### src/rtl/reg_file_shadow_if.sv
`default_nettype none
// ============================================================================
// Module   : reg_file_shadow_if
// Brief    : Bus bundle for reg_file_shadow (write port, two read ports,
//            save/restore commands and status). Signal prefixes are from the
//            register file's point of view.
// Revision : 1.0 - initial release
// ============================================================================
interface reg_file_shadow_if #(
  parameter int WIDTH = 16,
  parameter int AW    = 4
);
  logic             i_write;
  logic [AW-1:0]    i_write_addr;
  logic [WIDTH-1:0] i_write_data;
  logic [AW-1:0]    i_read_addr_a;
  logic [WIDTH-1:0] o_read_data_a;
  logic [AW-1:0]    i_read_addr_b;
  logic [WIDTH-1:0] o_read_data_b;
  logic             i_save;
  logic             i_restore;
  logic             o_busy;
  logic             o_done;

  modport slave (
    input  i_write, i_write_addr, i_write_data,
    input  i_read_addr_a, i_read_addr_b,
    input  i_save, i_restore,
    output o_read_data_a, o_read_data_b,
    output o_busy, o_done
  );

  modport master (
    output i_write, i_write_addr, i_write_data,
    output i_read_addr_a, i_read_addr_b,
    output i_save, i_restore,
    input  o_read_data_a, o_read_data_b,
    input  o_busy, o_done
  );
endinterface
`default_nettype wire

### src/rtl/reg_file_shadow.sv
`default_nettype none
// ============================================================================
// Module   : reg_file_shadow
// Brief    : WIDTH x DEPTH register file, 1 write / 2 bypassed reads, with a
//            shadow bank copied one register per cycle by Save/Restore.
//            Optional macro ZERO_REG_EN hardwires register 0 to zero.
// Revision : 1.0 - initial release
// ============================================================================
module reg_file_shadow #(
  parameter int WIDTH = 16,
  parameter int DEPTH = 16,
  parameter int AW    = 4
) (
  input  wire logic        clk,
  input  wire logic        rst_n,
  reg_file_shadow_if.slave bus
);

  typedef enum logic [1:0] {
    S_IDLE    = 2'd0,
    S_SAVE    = 2'd1,
    S_RESTORE = 2'd2
  } state_t;

  localparam logic [AW:0]   c_DEPTH = (AW+1)'(DEPTH);
  localparam logic [AW-1:0] c_LAST  = AW'(DEPTH - 1);

  state_t           r_state;
  logic [AW-1:0]    r_idx;
  logic             r_busy;
  logic             r_done;
  logic [WIDTH-1:0] r_main   [DEPTH];
  logic [WIDTH-1:0] r_shadow [DEPTH];

  logic             w_wr_hit;
  logic [WIDTH-1:0] w_rd_a;
  logic [WIDTH-1:0] w_rd_b;

  // Register 0 is treated as non-addressable when hardwired, which removes
  // it from writes and bypass in one place.
  function automatic logic addr_ok(input logic [AW-1:0] a);
`ifdef ZERO_REG_EN
    return ({1'b0, a} < c_DEPTH) && (a != '0);
`else
    return ({1'b0, a} < c_DEPTH);
`endif
  endfunction

  assign w_wr_hit = bus.i_write & ~r_busy & addr_ok(bus.i_write_addr);

  always_comb begin
    w_rd_a = '0;
    if (addr_ok(bus.i_read_addr_a)) begin
      if (w_wr_hit && (bus.i_write_addr == bus.i_read_addr_a))
        w_rd_a = bus.i_write_data;
      else
        w_rd_a = r_main[bus.i_read_addr_a];
    end
  end

  always_comb begin
    w_rd_b = '0;
    if (addr_ok(bus.i_read_addr_b)) begin
      if (w_wr_hit && (bus.i_write_addr == bus.i_read_addr_b))
        w_rd_b = bus.i_write_data;
      else
        w_rd_b = r_main[bus.i_read_addr_b];
    end
  end

  assign bus.o_read_data_a = w_rd_a;
  assign bus.o_read_data_b = w_rd_b;
  assign bus.o_busy        = r_busy;
  assign bus.o_done        = r_done;

  // Writes only land while IDLE and copies only run while busy, so the
  // main bank never sees two writers in the same cycle.
  always_ff @(posedge clk or negedge rst_n) begin
    if (!rst_n) begin
      r_state <= S_IDLE;
      r_idx   <= '0;
      r_busy  <= 1'b0;
      r_done  <= 1'b0;
      for (int i = 0; i < DEPTH; i++) begin
        r_main[i]   <= '0;
        r_shadow[i] <= '0;
      end
    end else begin
      r_done <= 1'b0;
      case (r_state)
        S_IDLE: begin
          r_idx <= '0;
          if (bus.i_save) begin
            r_state <= S_SAVE;
            r_busy  <= 1'b1;
          end else if (bus.i_restore) begin
            r_state <= S_RESTORE;
            r_busy  <= 1'b1;
          end
        end
        S_SAVE: begin
          r_shadow[r_idx] <= r_main[r_idx];
          r_idx           <= r_idx + AW'(1);
          if (r_idx == c_LAST) begin
            r_state <= S_IDLE;
            r_busy  <= 1'b0;
            r_done  <= 1'b1;
          end
        end
        S_RESTORE: begin
`ifdef ZERO_REG_EN
          if (r_idx != '0)
            r_main[r_idx] <= r_shadow[r_idx];
`else
          r_main[r_idx] <= r_shadow[r_idx];
`endif
          r_idx <= r_idx + AW'(1);
          if (r_idx == c_LAST) begin
            r_state <= S_IDLE;
            r_busy  <= 1'b0;
            r_done  <= 1'b1;
          end
        end
        default: begin
          r_state <= S_IDLE;
          r_busy  <= 1'b0;
        end
      endcase
      if (w_wr_hit)
        r_main[bus.i_write_addr] <= bus.i_write_data;
    end
  end

endmodule
`default_nettype wire

### src/flat_wrapper.sv
// flat-port wrapper written by rule: the top's interface ports become plain ports
module reg_file_shadow_flat 
#(
  parameter int WIDTH = 16,
  parameter int DEPTH = 16,
  parameter int AW    = 4
)
  (clk, rst_n, bus_i_write, bus_i_write_addr, bus_i_write_data, bus_i_read_addr_a, bus_i_read_addr_b, bus_i_save, bus_i_restore, bus_o_read_data_a, bus_o_read_data_b, bus_o_busy, bus_o_done);
  reg_file_shadow_if #(.WIDTH(WIDTH), .AW(AW)) bus_i ();
  input  wire logic clk;
  input  wire logic rst_n;
  input wire logic [$bits(bus_i.i_write)-1:0] bus_i_write;
  input wire logic [$bits(bus_i.i_write_addr)-1:0] bus_i_write_addr;
  input wire logic [$bits(bus_i.i_write_data)-1:0] bus_i_write_data;
  input wire logic [$bits(bus_i.i_read_addr_a)-1:0] bus_i_read_addr_a;
  input wire logic [$bits(bus_i.i_read_addr_b)-1:0] bus_i_read_addr_b;
  input wire logic [$bits(bus_i.i_save)-1:0] bus_i_save;
  input wire logic [$bits(bus_i.i_restore)-1:0] bus_i_restore;
  output wire logic [$bits(bus_i.o_read_data_a)-1:0] bus_o_read_data_a;
  output wire logic [$bits(bus_i.o_read_data_b)-1:0] bus_o_read_data_b;
  output wire logic [$bits(bus_i.o_busy)-1:0] bus_o_busy;
  output wire logic [$bits(bus_i.o_done)-1:0] bus_o_done;
  assign bus_i.i_write = bus_i_write;
  assign bus_i.i_write_addr = bus_i_write_addr;
  assign bus_i.i_write_data = bus_i_write_data;
  assign bus_i.i_read_addr_a = bus_i_read_addr_a;
  assign bus_i.i_read_addr_b = bus_i_read_addr_b;
  assign bus_i.i_save = bus_i_save;
  assign bus_i.i_restore = bus_i_restore;
  assign bus_o_read_data_a = bus_i.o_read_data_a;
  assign bus_o_read_data_b = bus_i.o_read_data_b;
  assign bus_o_busy = bus_i.o_busy;
  assign bus_o_done = bus_i.o_done;
  reg_file_shadow #(.WIDTH(WIDTH), .DEPTH(DEPTH), .AW(AW)) u_core (.clk(clk), .rst_n(rst_n), .bus(bus_i));
endmodule
### config.mk
export PLATFORM = ihp-sg13g2
export DESIGN_NAME = reg_file_shadow_flat
export DESIGN_NICKNAME = d
export VERILOG_FILES = /design/src/rtl/reg_file_shadow_if.sv /design/src/rtl/reg_file_shadow.sv /design/src/flat_wrapper.sv
export SDC_FILE = /design/constraint.sdc
export NUM_CORES = 1
export LEC_CHECK = 0
export BUFFER_PORTS_ARGS = -buffer_cell sg13g2_buf_2
export CAP_MARGIN = 20
export CORE_MARGIN = 20
export CORE_UTILIZATION = 44
export CTS_CLUSTER_SIZE = 4
export DETAILED_ROUTE_END_ITERATION = 10
export HOLD_SLACK_MARGIN = 0.05
export PLACE_DENSITY = 0.7
export SLEW_MARGIN = 20
export SYNTH_ARGS = -nofsm -noshare
export SYNTH_HDL_FRONTEND = slang
export SYNTH_SLANG_ARGS = --single-unit
### constraint.sdc
create_clock -name clk -period 3.24 [get_ports clk]
set_clock_uncertainty 0.05 [all_clocks]
set_input_delay 0.324 -clock clk [delete_from_list [all_inputs] [get_ports clk]]
set_output_delay 0.324 -clock clk [all_outputs]
set_load 0.1 [all_outputs]
==> flow_metrics.tcl, run 1 <==
set metrics [dict create \
    status "finished, violations left" \
    violations "fanout limit" \
    yosys-top-cells-area "dfrbpq_1 (45%), mux2_1 (27%), mux4_1 (19%), buf_8 (3.2%), buf_4 (1.7%)" \
    critPathArrivalTime_ns 2.11 \
    yosysTopAreaCell "dfrbpq_1" \
    slowest_stage "buf_1" \
    grt_usage 0.0902 \
    fin_crit_ns 2.49 \
    crit_chain "buf_2, buf_1, buf_1, buf_1, buf_1, mux4_1, mux4_1, mux2_1, buf_16" \
    finalWirelength_mm 111 \
    cp_common_cell "buf_1" \
    crit_buf_inv 6 \
    die_y_um 397 \
    period_share 0.768 \
    ys_ff_latch 520 \
    maxSlewViolCount 0 \
    peakVddDrop_v 0.00553 \
    syn_area_mm2 0.0561 \
    cts_buffers 179 \
    viasPerCell 7.90 \
    grt_pass1_wl_mm 164 \
    report.final.hold_viol_count 0 \
    cts_root_buf "buf_16" \
    io_pins 67 \
    fmax_mhz 402 \
    fp.dieArea_mm2 0.158 \
    avgSynthCellArea_um2 28.5 \
    nNetsFinal 2345 \
    postCtsSetupRepairBufs 0 \
    drt_iter0_drc 946 \
    vias 18262 \
    core_mm2 0.125 \
    antenna_found_initial 0 \
    synth_cell_type_count 30 \
    worstPathRequired_ns 2.87 \
    synth.most_common_cell "mux2_1" \
    ys_top_cells_by_count "mux2_1 (830), dfrbpq_1 (520), mux4_1 (278), buf_8 (77), buf_4 (66)" \
    clk_latency_ns 0.39 \
    cts-htree-levels 5 \
    hold_class "in -> reg" \
    synth_top_area_share 0.454 \
    ant_nets 0 \
    area_growth_pct 14.4 \
    clockBufferDepth 4 \
    drcViolationCount 0 \
    ys.flop_type "dfrbpq_1" \
    tightest_slew_ns 0.756 \
    dp_hpwl_mm 87.6 \
    crit_type "in -> out" \
    cpLargestDelayFamily "buffers and inverters" \
    cts_sinks 520 \
    synth_seq_area_share 0.454 \
    cts_tree "built" \
    p_leak_nw 4450 \
    gp_congestion 0.544 \
    worstSetupStartpointType "input port" \
    p_per_area_mw_per_mm2 508 \
    drive_above_1_share 0.124 \
    setup_viol 0 \
    finalCoreUtilization 0.512 \
    pre_cts_ws_ns 0.758 \
    maxCapViolations 0 \
    taps 0 \
    drt-pass1-iter-count 5 \
    grt_max_degree 17 \
    clk_pin_slew_ns 0.02 \
    grt_overflow_total 0 \
    fin_ws_ns 0.752 \
    port_buffers 66 \
    diodes 0 \
    post_drt_wl_per_cell_um 48.0 \
    ys.warnings.count 1 \
    crit_path_end_kind "output pin" \
    fin_setup_tns_ns 0 \
    first_global_vias 19534 \
    synth_cells 1969 \
    relSlewSlack 0.698 \
    cts_resized 0 \
    slowest_delay_ns 0.26 \
    drv_fanout 1 \
    die_w_um 397 \
    cp_max_fo 8 \
    start_util 0.448 \
    rsz0062_at_grt "no" \
    synth_nets 2002 \
    fin_total_pwr_mw 32.6 \
    rows 93 \
    hold_buffers 0 \
    fin_hold_ws_ns 0.114 \
]
==> path summary, 6_finish.rpt <==
| check | depth (start not counted) | end | slack (ns) | from |
|---|---|---|---|---|
| hold reg to reg | 1 | u_core.r_shadow[252] | 0.26 | u_core.r_shadow[252] |
| max in group asynchronous | 6 | u_core.r_main[239] | 1.86 | rst_n |
| setup reg to reg | 6 | u_core.r_main[200] | 0.97 | u_core.r_idx[1] |
| min in group asynchronous | 2 | u_core.r_shadow[13] | 0.38 | rst_n |
| hold / removal | 3 | u_core.r_state[1] | 0.11 | bus_i_restore |
| setup / recovery | 9 | bus_o_read_data_b[8] | 0.75 | bus_i_read_addr_b[3] |
==> sequential cells by signal (all words and copies together), names as in the netlist <==
| name | count |
|---|---|
| u_core.r_main | 256 |
| u_core.r_shadow | 256 |
| u_core.r_state | 2 |
| u_core.r_idx | 4 |
| u_core.bus.o_done | 1 |
| u_core.bus.o_busy | 1 |
==> report_power, final <==
part	total (mW)	internal, mW	switching, mW
Combinational	8.66	5.05	3.61
Clock	10.8	8.09	2.74
Sequential	13.1	11.7	1.40
Total	32.6	24.9	7.76
==> cell families (layout without fill, tap and decap cells) <==
kind of cell,Yosys count,in the layout,synth area share
buffers and inverters,227,570,0.0672
flip-flops,520,520,0.454
AND/OR/NAND/NOR,98,98,0.0186
AO/OA/AOI/OAI,6,6,0.00100
multiplexers,1108,1108,0.457
XOR/XNOR,10,10,0.00259
==> per-layer routing <==
layer / wire length [um] / global-route usage / vias up / share of wire
Metal5: 2 / 0 / - / 0.000018
Metal4: 2790 / 0.00207 / 2 / 0.025
Metal3: 50800 / 0.149 / 360 / 0.46
Metal2: 57500 / 0.216 / 8876 / 0.52
Metal1: - / - / 9024 / -
==> layout by cell type (no fill, tap or decap), drive strengths merged <==
cell,Yosys,final
nand2,9,9
xor2,7,7
buf,224,567
inv,3,3
nand3,5,5
and4,1,1
nor3,15,15
a22oi,1,1
a21oi,2,2
nor4,9,9
nor2b,9,9
o21ai,3,3
dfrbpq,520,520
nor2,28,28
mux4,278,278
xnor2,3,3
mux2,830,830
nand2b,10,10
and2,5,5
or2,4,4
nand4,3,3
==> per-stage QoR <==
step	area, um^2	cells
final	64200	2312
after global routing	64200	2312
after CTS	64200	2312
after detailed placement	56000	2131
after global placement	56000	2131
after floorplan	56100	1969
==> worst min-delay path: stages <==
cell and delay, ns:
buf_2 0.07, a22oi_1 0.07, nor2_1 0.04
==> area by class of cell <==
type / instances / area [um^2]
clock buffers: 181 / 8210
multi-input cells: 1222 / 26900
fillers: 6162 / 61100
inverters: 3 / 16.3
repair buffers: 386 / 3630
flip-flops and latches: 520 / 25500
Note: power is estimated with default switching activity, not from simulation.
==> inputs of run 2 (changes only) <==
PLACE_DENSITY = 0.72   (was 0.7)
clock period = 2 ns   (was 3.24 ns; I/O delays follow)
==> run 2 against run 1 <==
The run still ends with fanout limit unresolved. Utilization up 1.4 points. Sequential cell count unchanged. Wire length up 1.7%. Via count up 1.4%. Non-clock buffer count up 73. Cell count up 3.2%. Global-route usage up 0.099 points. First-iteration DRC count up 13%. Combinational power up 70%. Clock-buffer cell count unchanged. Die area unchanged. Critical path type is now reg -> out.
==> flow_metrics.tcl, run 2 (same netlist as run 1, synthesis figures left out) <==
set metrics [dict create \
    finalCoreUtilization 0.526 \
    final_cell_mix "mux2_1 (830), dfrbpq_1 (520), mux4_1 (278), buf_1 (269), buf_16 (213)" \
    drive_above_1_share 0.164 \
    first_global_vias 19868 \
    peakVddDrop_v 0.00849 \
    taps 0 \
    cts_sinks 520 \
    drcViolationCount 0 \
    intPower_mw 40.8 \
    start_util 0.448 \
    gp_congestion 0.521 \
    min_to "u_core.r_main[110]" \
    switchingPower_mw 12.7 \
    worstSetupStartpointType "flip-flop" \
    grt_max_degree 17 \
    crit_chain "nor2b_2, nand3_1, buf_2, buf_1, mux2_1, buf_16" \
    maxCapViolations 0 \
    finalWirelength_mm 113 \
    dp_hpwl_mm 88.9 \
    port_buffers 66 \
    report.final.hold_viol_count 0 \
    tightest_slew_ns 0.473 \
    min_delay_path_depth 3 \
    hold_class "in -> reg" \
    final_common_cell "mux2_1" \
    period_share 0.895 \
    status "finished, violations left" \
    grt_pass1_wl_mm 166 \
    vias 18516 \
    fin_ws_ns 0.210 \
    cts-htree-levels 5 \
    nNetsFinal 2418 \
    clk_pin_slew_ns 0.02 \
    rsz0062_at_grt "no" \
    fin_crit_ns 1.79 \
    drt_iter0_drc 1067 \
    rows 93 \
    die_w_um 397 \
    clk_latency_ns 0.39 \
    drv_fanout 1 \
    clockPowerShare 0.328 \
    viasPerCell 7.76 \
    switching_share 0.237 \
    drt-pass1-iter-count 6 \
    maxSlewViolCount 0 \
    cts_tree "built" \
    fmax_mhz 559 \
    p_per_area_mw_per_mm2 811 \
    slowest_stage "dfrbpq_1" \
    cts_root_buf "buf_16" \
    p_leak_nw 4380 \
    core_mm2 0.125 \
    critPathArrivalTime_ns 1.54 \
    slowest_delay_ns 0.24 \
    setup_viol 0 \
    violations "fanout limit" \
    fin_total_pwr_mw 53.5 \
    io_pins 67 \
    worstRegToRegCells 7 \
    diodes 0 \
    ff2ff_setup_slack_ns 0.24 \
    area_growth_pct 17.5 \
    placedInstanceArea_mm2 0.0576 \
    combPwrFrac 0.275 \
    crit_path_end_kind "output pin" \
    grt_usage 0.0912 \
    relSlewSlack 0.811 \
    cts_buffers 179 \
    reg_top3 "u_core.r_main: 256 flops, u_core.r_shadow: 256 flops, u_core.r_idx: 4 flops" \
    hold_start "bus_i_write_data[14]" \
    die_y_um 397 \
    r2r-start "u_core.r_state[0]" \
    clockBufferDepth 4 \
    fin_setup_tns_ns 0 \
    crit_buf_inv 3 \
    ant_nets 0 \
    grt_overflow_total 0 \
    antenna_found_initial 0 \
    fp.dieArea_mm2 0.158 \
    pwr-share-seq 0.398 \
    cpLargestDelayFamily "buffers and inverters" \
    post_drt_wl_per_cell_um 47.4 \
    fin_area_mm2 0.0659 \
    pre_cts_ws_ns 0.224 \
    r2r_end "u_core.r_shadow[148]" \
    crit_type "reg -> out" \
    worstPathRequired_ns 1.75 \
    cp_max_fo 7 \
]
-- run 2: changes by cell type in the layout (fill, tap and decap cells not counted), sizes merged --
cell,before,now
buf,567,633
dlygate4sd3,0,7
-- run 2: per-stage QoR --
stage | std cells | hold WS [ns]
4_1_cts | 2385 | 0.0882
3_5_place_dp | 2197 | 0.259
6_report | 2385 | 0.160
3_3_place_gp | 2197 | 0.258
5_1_grt | 2385 | 0.111
2_1_floorplan | 1969 | 0.247
-- run 2: per-layer routing --
layer / GRT usage / vias to the layer above / wire (um)
Metal1: - / 9183 / -
Metal2: 0.217 / 8898 / 58600
Metal3: 0.150 / 433 / 51000
Metal4: 0.00440 / 2 / 3370
Metal5: 0 / - / 6
-- run 2: power by group through the flow --
| stage | registers [mW] | clock network, mW | logic, mW |
|---|---|---|---|
| after floorplan | 20.2 | 0 | 11.5 |
| after global placement | 21.1 | 0 | 14.3 |
| after detailed placement | 21.3 | 0 | 14.6 |
| after CTS | 21.3 | 17.6 | 14.7 |
| after global routing | 21.6 | 18.1 | 15.5 |
| final | 21.3 | 17.5 | 14.7 |
-- run 2: cell type report --
| class | count | area, um^2 |
|---|---|---|
| Clock buffer | 181 | 8210 |
| Sequential cell | 520 | 25500 |
| Multi-Input combinational cell | 1222 | 26900 |
| Inverter | 3 | 16.3 |
| Fill cell | 6035 | 59400 |
| Timing Repair Buffer | 459 | 5350 |
-- run 2: how the worst max path moves through the flow --
stage	from	endpoint	slack, ns	cells past startpoint
5_1_grt	u_core.bus.o_busy	bus_o_read_data_b[10]	0.05	6
2_1_floorplan	bus_i_read_addr_b[1]	bus_o_read_data_b[13]	0.43	6
3_5_place_dp	bus_i_read_addr_a[0]	bus_o_read_data_a[9]	0.22	7
6_report	u_core.bus.o_busy	bus_o_read_data_b[10]	0.21	6
3_3_place_gp	bus_i_read_addr_a[0]	bus_o_read_data_a[9]	0.23	7
4_1_cts	u_core.bus.o_busy	bus_o_read_data_b[10]	0.12	6
-- run 2: what timing repair did --
action	4_1_cts	5_1_grt
setup buffers	0	0
hold buffers	7	0
resized for setup	0	0
hold endpoints to repair	11	0
-- run 2: worst register-to-register path, stage by stage (launching register included) --
cell      delay [ns]
dfrbpq_1        0.24
buf_1           0.15
nor2b_2         0.19
nand3_1         0.11
buf_1           0.17
nor2_1          0.30
buf_1           0.24
mux2_1          0.20
==> inputs of run 3 (changes only) <==
--- a/config.mk
+++ b/config.mk
@@ -14,4 +14,5 @@
 export HOLD_SLACK_MARGIN = 0.05
 export PLACE_DENSITY = 0.72
+export SETUP_SLACK_MARGIN = 0.2
 export SLEW_MARGIN = 20
 export SYNTH_ARGS = -nofsm -noshare
==> constraint.sdc (replaced) <==
create_clock -name clk -period 2 [get_ports clk]
set_clock_uncertainty 0.05 [all_clocks]
set_input_delay 0.1 -clock clk [delete_from_list [all_inputs] [get_ports clk]]
set_output_delay 0.1 -clock clk [all_outputs]
set_load 0.1 [all_outputs]
==> run 3 against run 2 <==
The run still ends with fanout limit unresolved. Sequential cell count unchanged. Register-to-register slack better by 0.03 ns. Worst hold slack worse by 0.070 ns. Critical endpoint is now u_core.r_shadow[155]. Largest power group unchanged.
==> flow_metrics.tcl, run 3 (same netlist as run 1, synthesis figures left out) <==
set metrics [dict create \
    cts-htree-levels 5 \
    r2r_end "u_core.r_shadow[155]" \
    setup_viol 0 \
    period_share 0.865 \
    crit_type "reg -> reg" \
    ff2ff_setup_slack_ns 0.27 \
    switching_share 0.239 \
    fin_area_mm2 0.0660 \
    rows 93 \
    crit_chain "buf_1, nor2b_2, nand3_1, buf_1, nor2_2, buf_4, mux2_1" \
    post_drt_wl_per_cell_um 47.7 \
    pre_cts_ws_ns 0.212 \
    core_mm2 0.125 \
    worstRegToRegCells 7 \
    maxCapViolations 0 \
    reg_top3 "u_core.r_main: 256 flops, u_core.r_shadow: 256 flops, u_core.r_idx: 4 flops" \
    port_buffers 66 \
    viasPerCell 7.83 \
    grt_max_degree 17 \
    peakVddDrop_v 0.00857 \
    worstSetupEndpoint "u_core.r_shadow[155]" \
    report.final.hold_viol_count 0 \
    rsz0062_at_grt "yes" \
    fp.dieArea_mm2 0.158 \
    clk_pin_slew_ns 0.02 \
    path_depth 7 \
    drt-pass1-iter-count 5 \
    placedInstanceArea_mm2 0.0574 \
    start_util 0.448 \
    p_leak_nw 4380 \
    fin_ws_ns 0.271 \
    clk_latency_ns 0.39 \
    maxSlewViolCount 0 \
    grt_usage 0.0929 \
    wl_metal3_mm 52.7 \
    fmax_mhz 578 \
    vias 18806 \
    diodes 0 \
    io_pins 67 \
    grt_overflow_total 0 \
    worstSetupStartpointType "flip-flop" \
    worstPathRequired_ns 2.21 \
    drt_iter0_drc 1016 \
    area_growth_pct 17.6 \
    wl_metal4_mm 3.14 \
    nNetsFinal 2436 \
    crit_path_end_kind "flip-flop" \
    final_cell_mix "mux2_1 (829), dfrbpq_1 (520), mux4_1 (278), buf_1 (278), buf_16 (213)" \
    final_common_cell "mux2_1" \
    cpLargestDelayFamily "buffers and inverters" \
    critical_path.startpoint "u_core.r_state[0]" \
    relSlewSlack 0.797 \
    finalWirelength_mm 115 \
    crit_buf_inv 3 \
    clockBufferDepth 4 \
    antenna_found_initial 0 \
    critPathArrivalTime_ns 1.94 \
    intPower_mw 40.8 \
    die_w_um 397 \
    slowest_stage "nor2_2" \
    cts_root_buf "buf_16" \
    slowest_delay_ns 0.22 \
    r2r-start "u_core.r_state[0]" \
    cts_tree "built" \
    drive_above_1_share 0.164 \
    ant_nets 0 \
    pwr-share-seq 0.396 \
    hold_class "in -> reg" \
    violations "fanout limit" \
    p_per_area_mw_per_mm2 812 \
    switchingPower_mw 12.8 \
    cts_sinks 520 \
    drv_fanout 1 \
    fin_crit_ns 1.73 \
    taps 0 \
    grt_pass1_wl_mm 169 \
    gp_congestion 0.520 \
    dp_hpwl_mm 89.0 \
    first_global_vias 20141 \
    combPwrFrac 0.276 \
    fin_hold_ws_ns 0.0901 \
    fin_setup_tns_ns 0 \
    status "finished, violations left" \
    fillers 6030 \
    drcViolationCount 0 \
    wl_metal2_mm 58.9 \
    cp_max_fo 8 \
    cp_common_cell "buf_1" \
    cts_buffers 179 \
    die_y_um 397 \
    tightest_slew_ns 0.510 \
    clockPowerShare 0.328 \
]
==> run 3: layer usage <==
layer	GRT usage	part of all wire
Metal2	0.221	0.51
Metal3	0.154	0.46
Metal4	0.00297	0.027
Metal5	0	0
==> run 3: worst min path at each step <==
stage	startpoint	to	slack, ns	cells after the start
after floorplan	rst_n	u_core.bus.o_busy	0.15	0
after global placement	u_core.r_shadow[114]	u_core.r_shadow[114]	0.26	1
after detailed placement	u_core.r_shadow[248]	u_core.r_shadow[248]	0.26	1
after CTS	bus_i_write_data[5]	u_core.r_main[229]	0.05	3
after global routing	bus_i_write_data[13]	u_core.r_main[253]	0.07	3
final	bus_i_write_data[5]	u_core.r_main[245]	0.09	3
==> run 3: final cells by class <==
type | count | area [um^2] | share of cell area
inverter | 3 | 16.3 | 0.000247
sequential | 520 | 25500 | 0.386
clock buffer | 181 | 8210 | 0.124
timing repair buffer | 477 | 5430 | 0.0822
multi-input combinational | 1222 | 26900 | 0.408
==> run 3: tightest hold or removal path, cell delays in order <==
cell	delay, ns
buf_2	0.10
buf_1	0.15
mux2_1	0.14
==> run 3: stage by stage <==
step,instances,utilization,power (mW)
3_5_place_dp,2197,0.458,35.8
2_1_floorplan,1969,-,31.7
4_1_cts,2396,0.526,53.5
5_1_grt,2403,0.527,55.2
6_report,2403,0.527,53.6
3_3_place_gp,2197,0.458,35.3
==> run 3: power groups by stage <==
stage | sequential, mW | combinational [mW] | clock, mW
4_1_cts | 21.2 | 14.7 | 17.6
5_1_grt | 21.6 | 15.6 | 18.1
6_report | 21.2 | 14.8 | 17.6
2_1_floorplan | 20.2 | 11.5 | 0
3_3_place_gp | 21.1 | 14.3 | 0
3_5_place_dp | 21.3 | 14.6 | 0
==> run 3: timing repair <==
action	CTS	global route
setup buffers	0	7
setup endpoints to repair	12	174
pin swaps	0	3
hold buffers	18	0
hold endpoints to repair	174	0
gates resized for setup	1	14
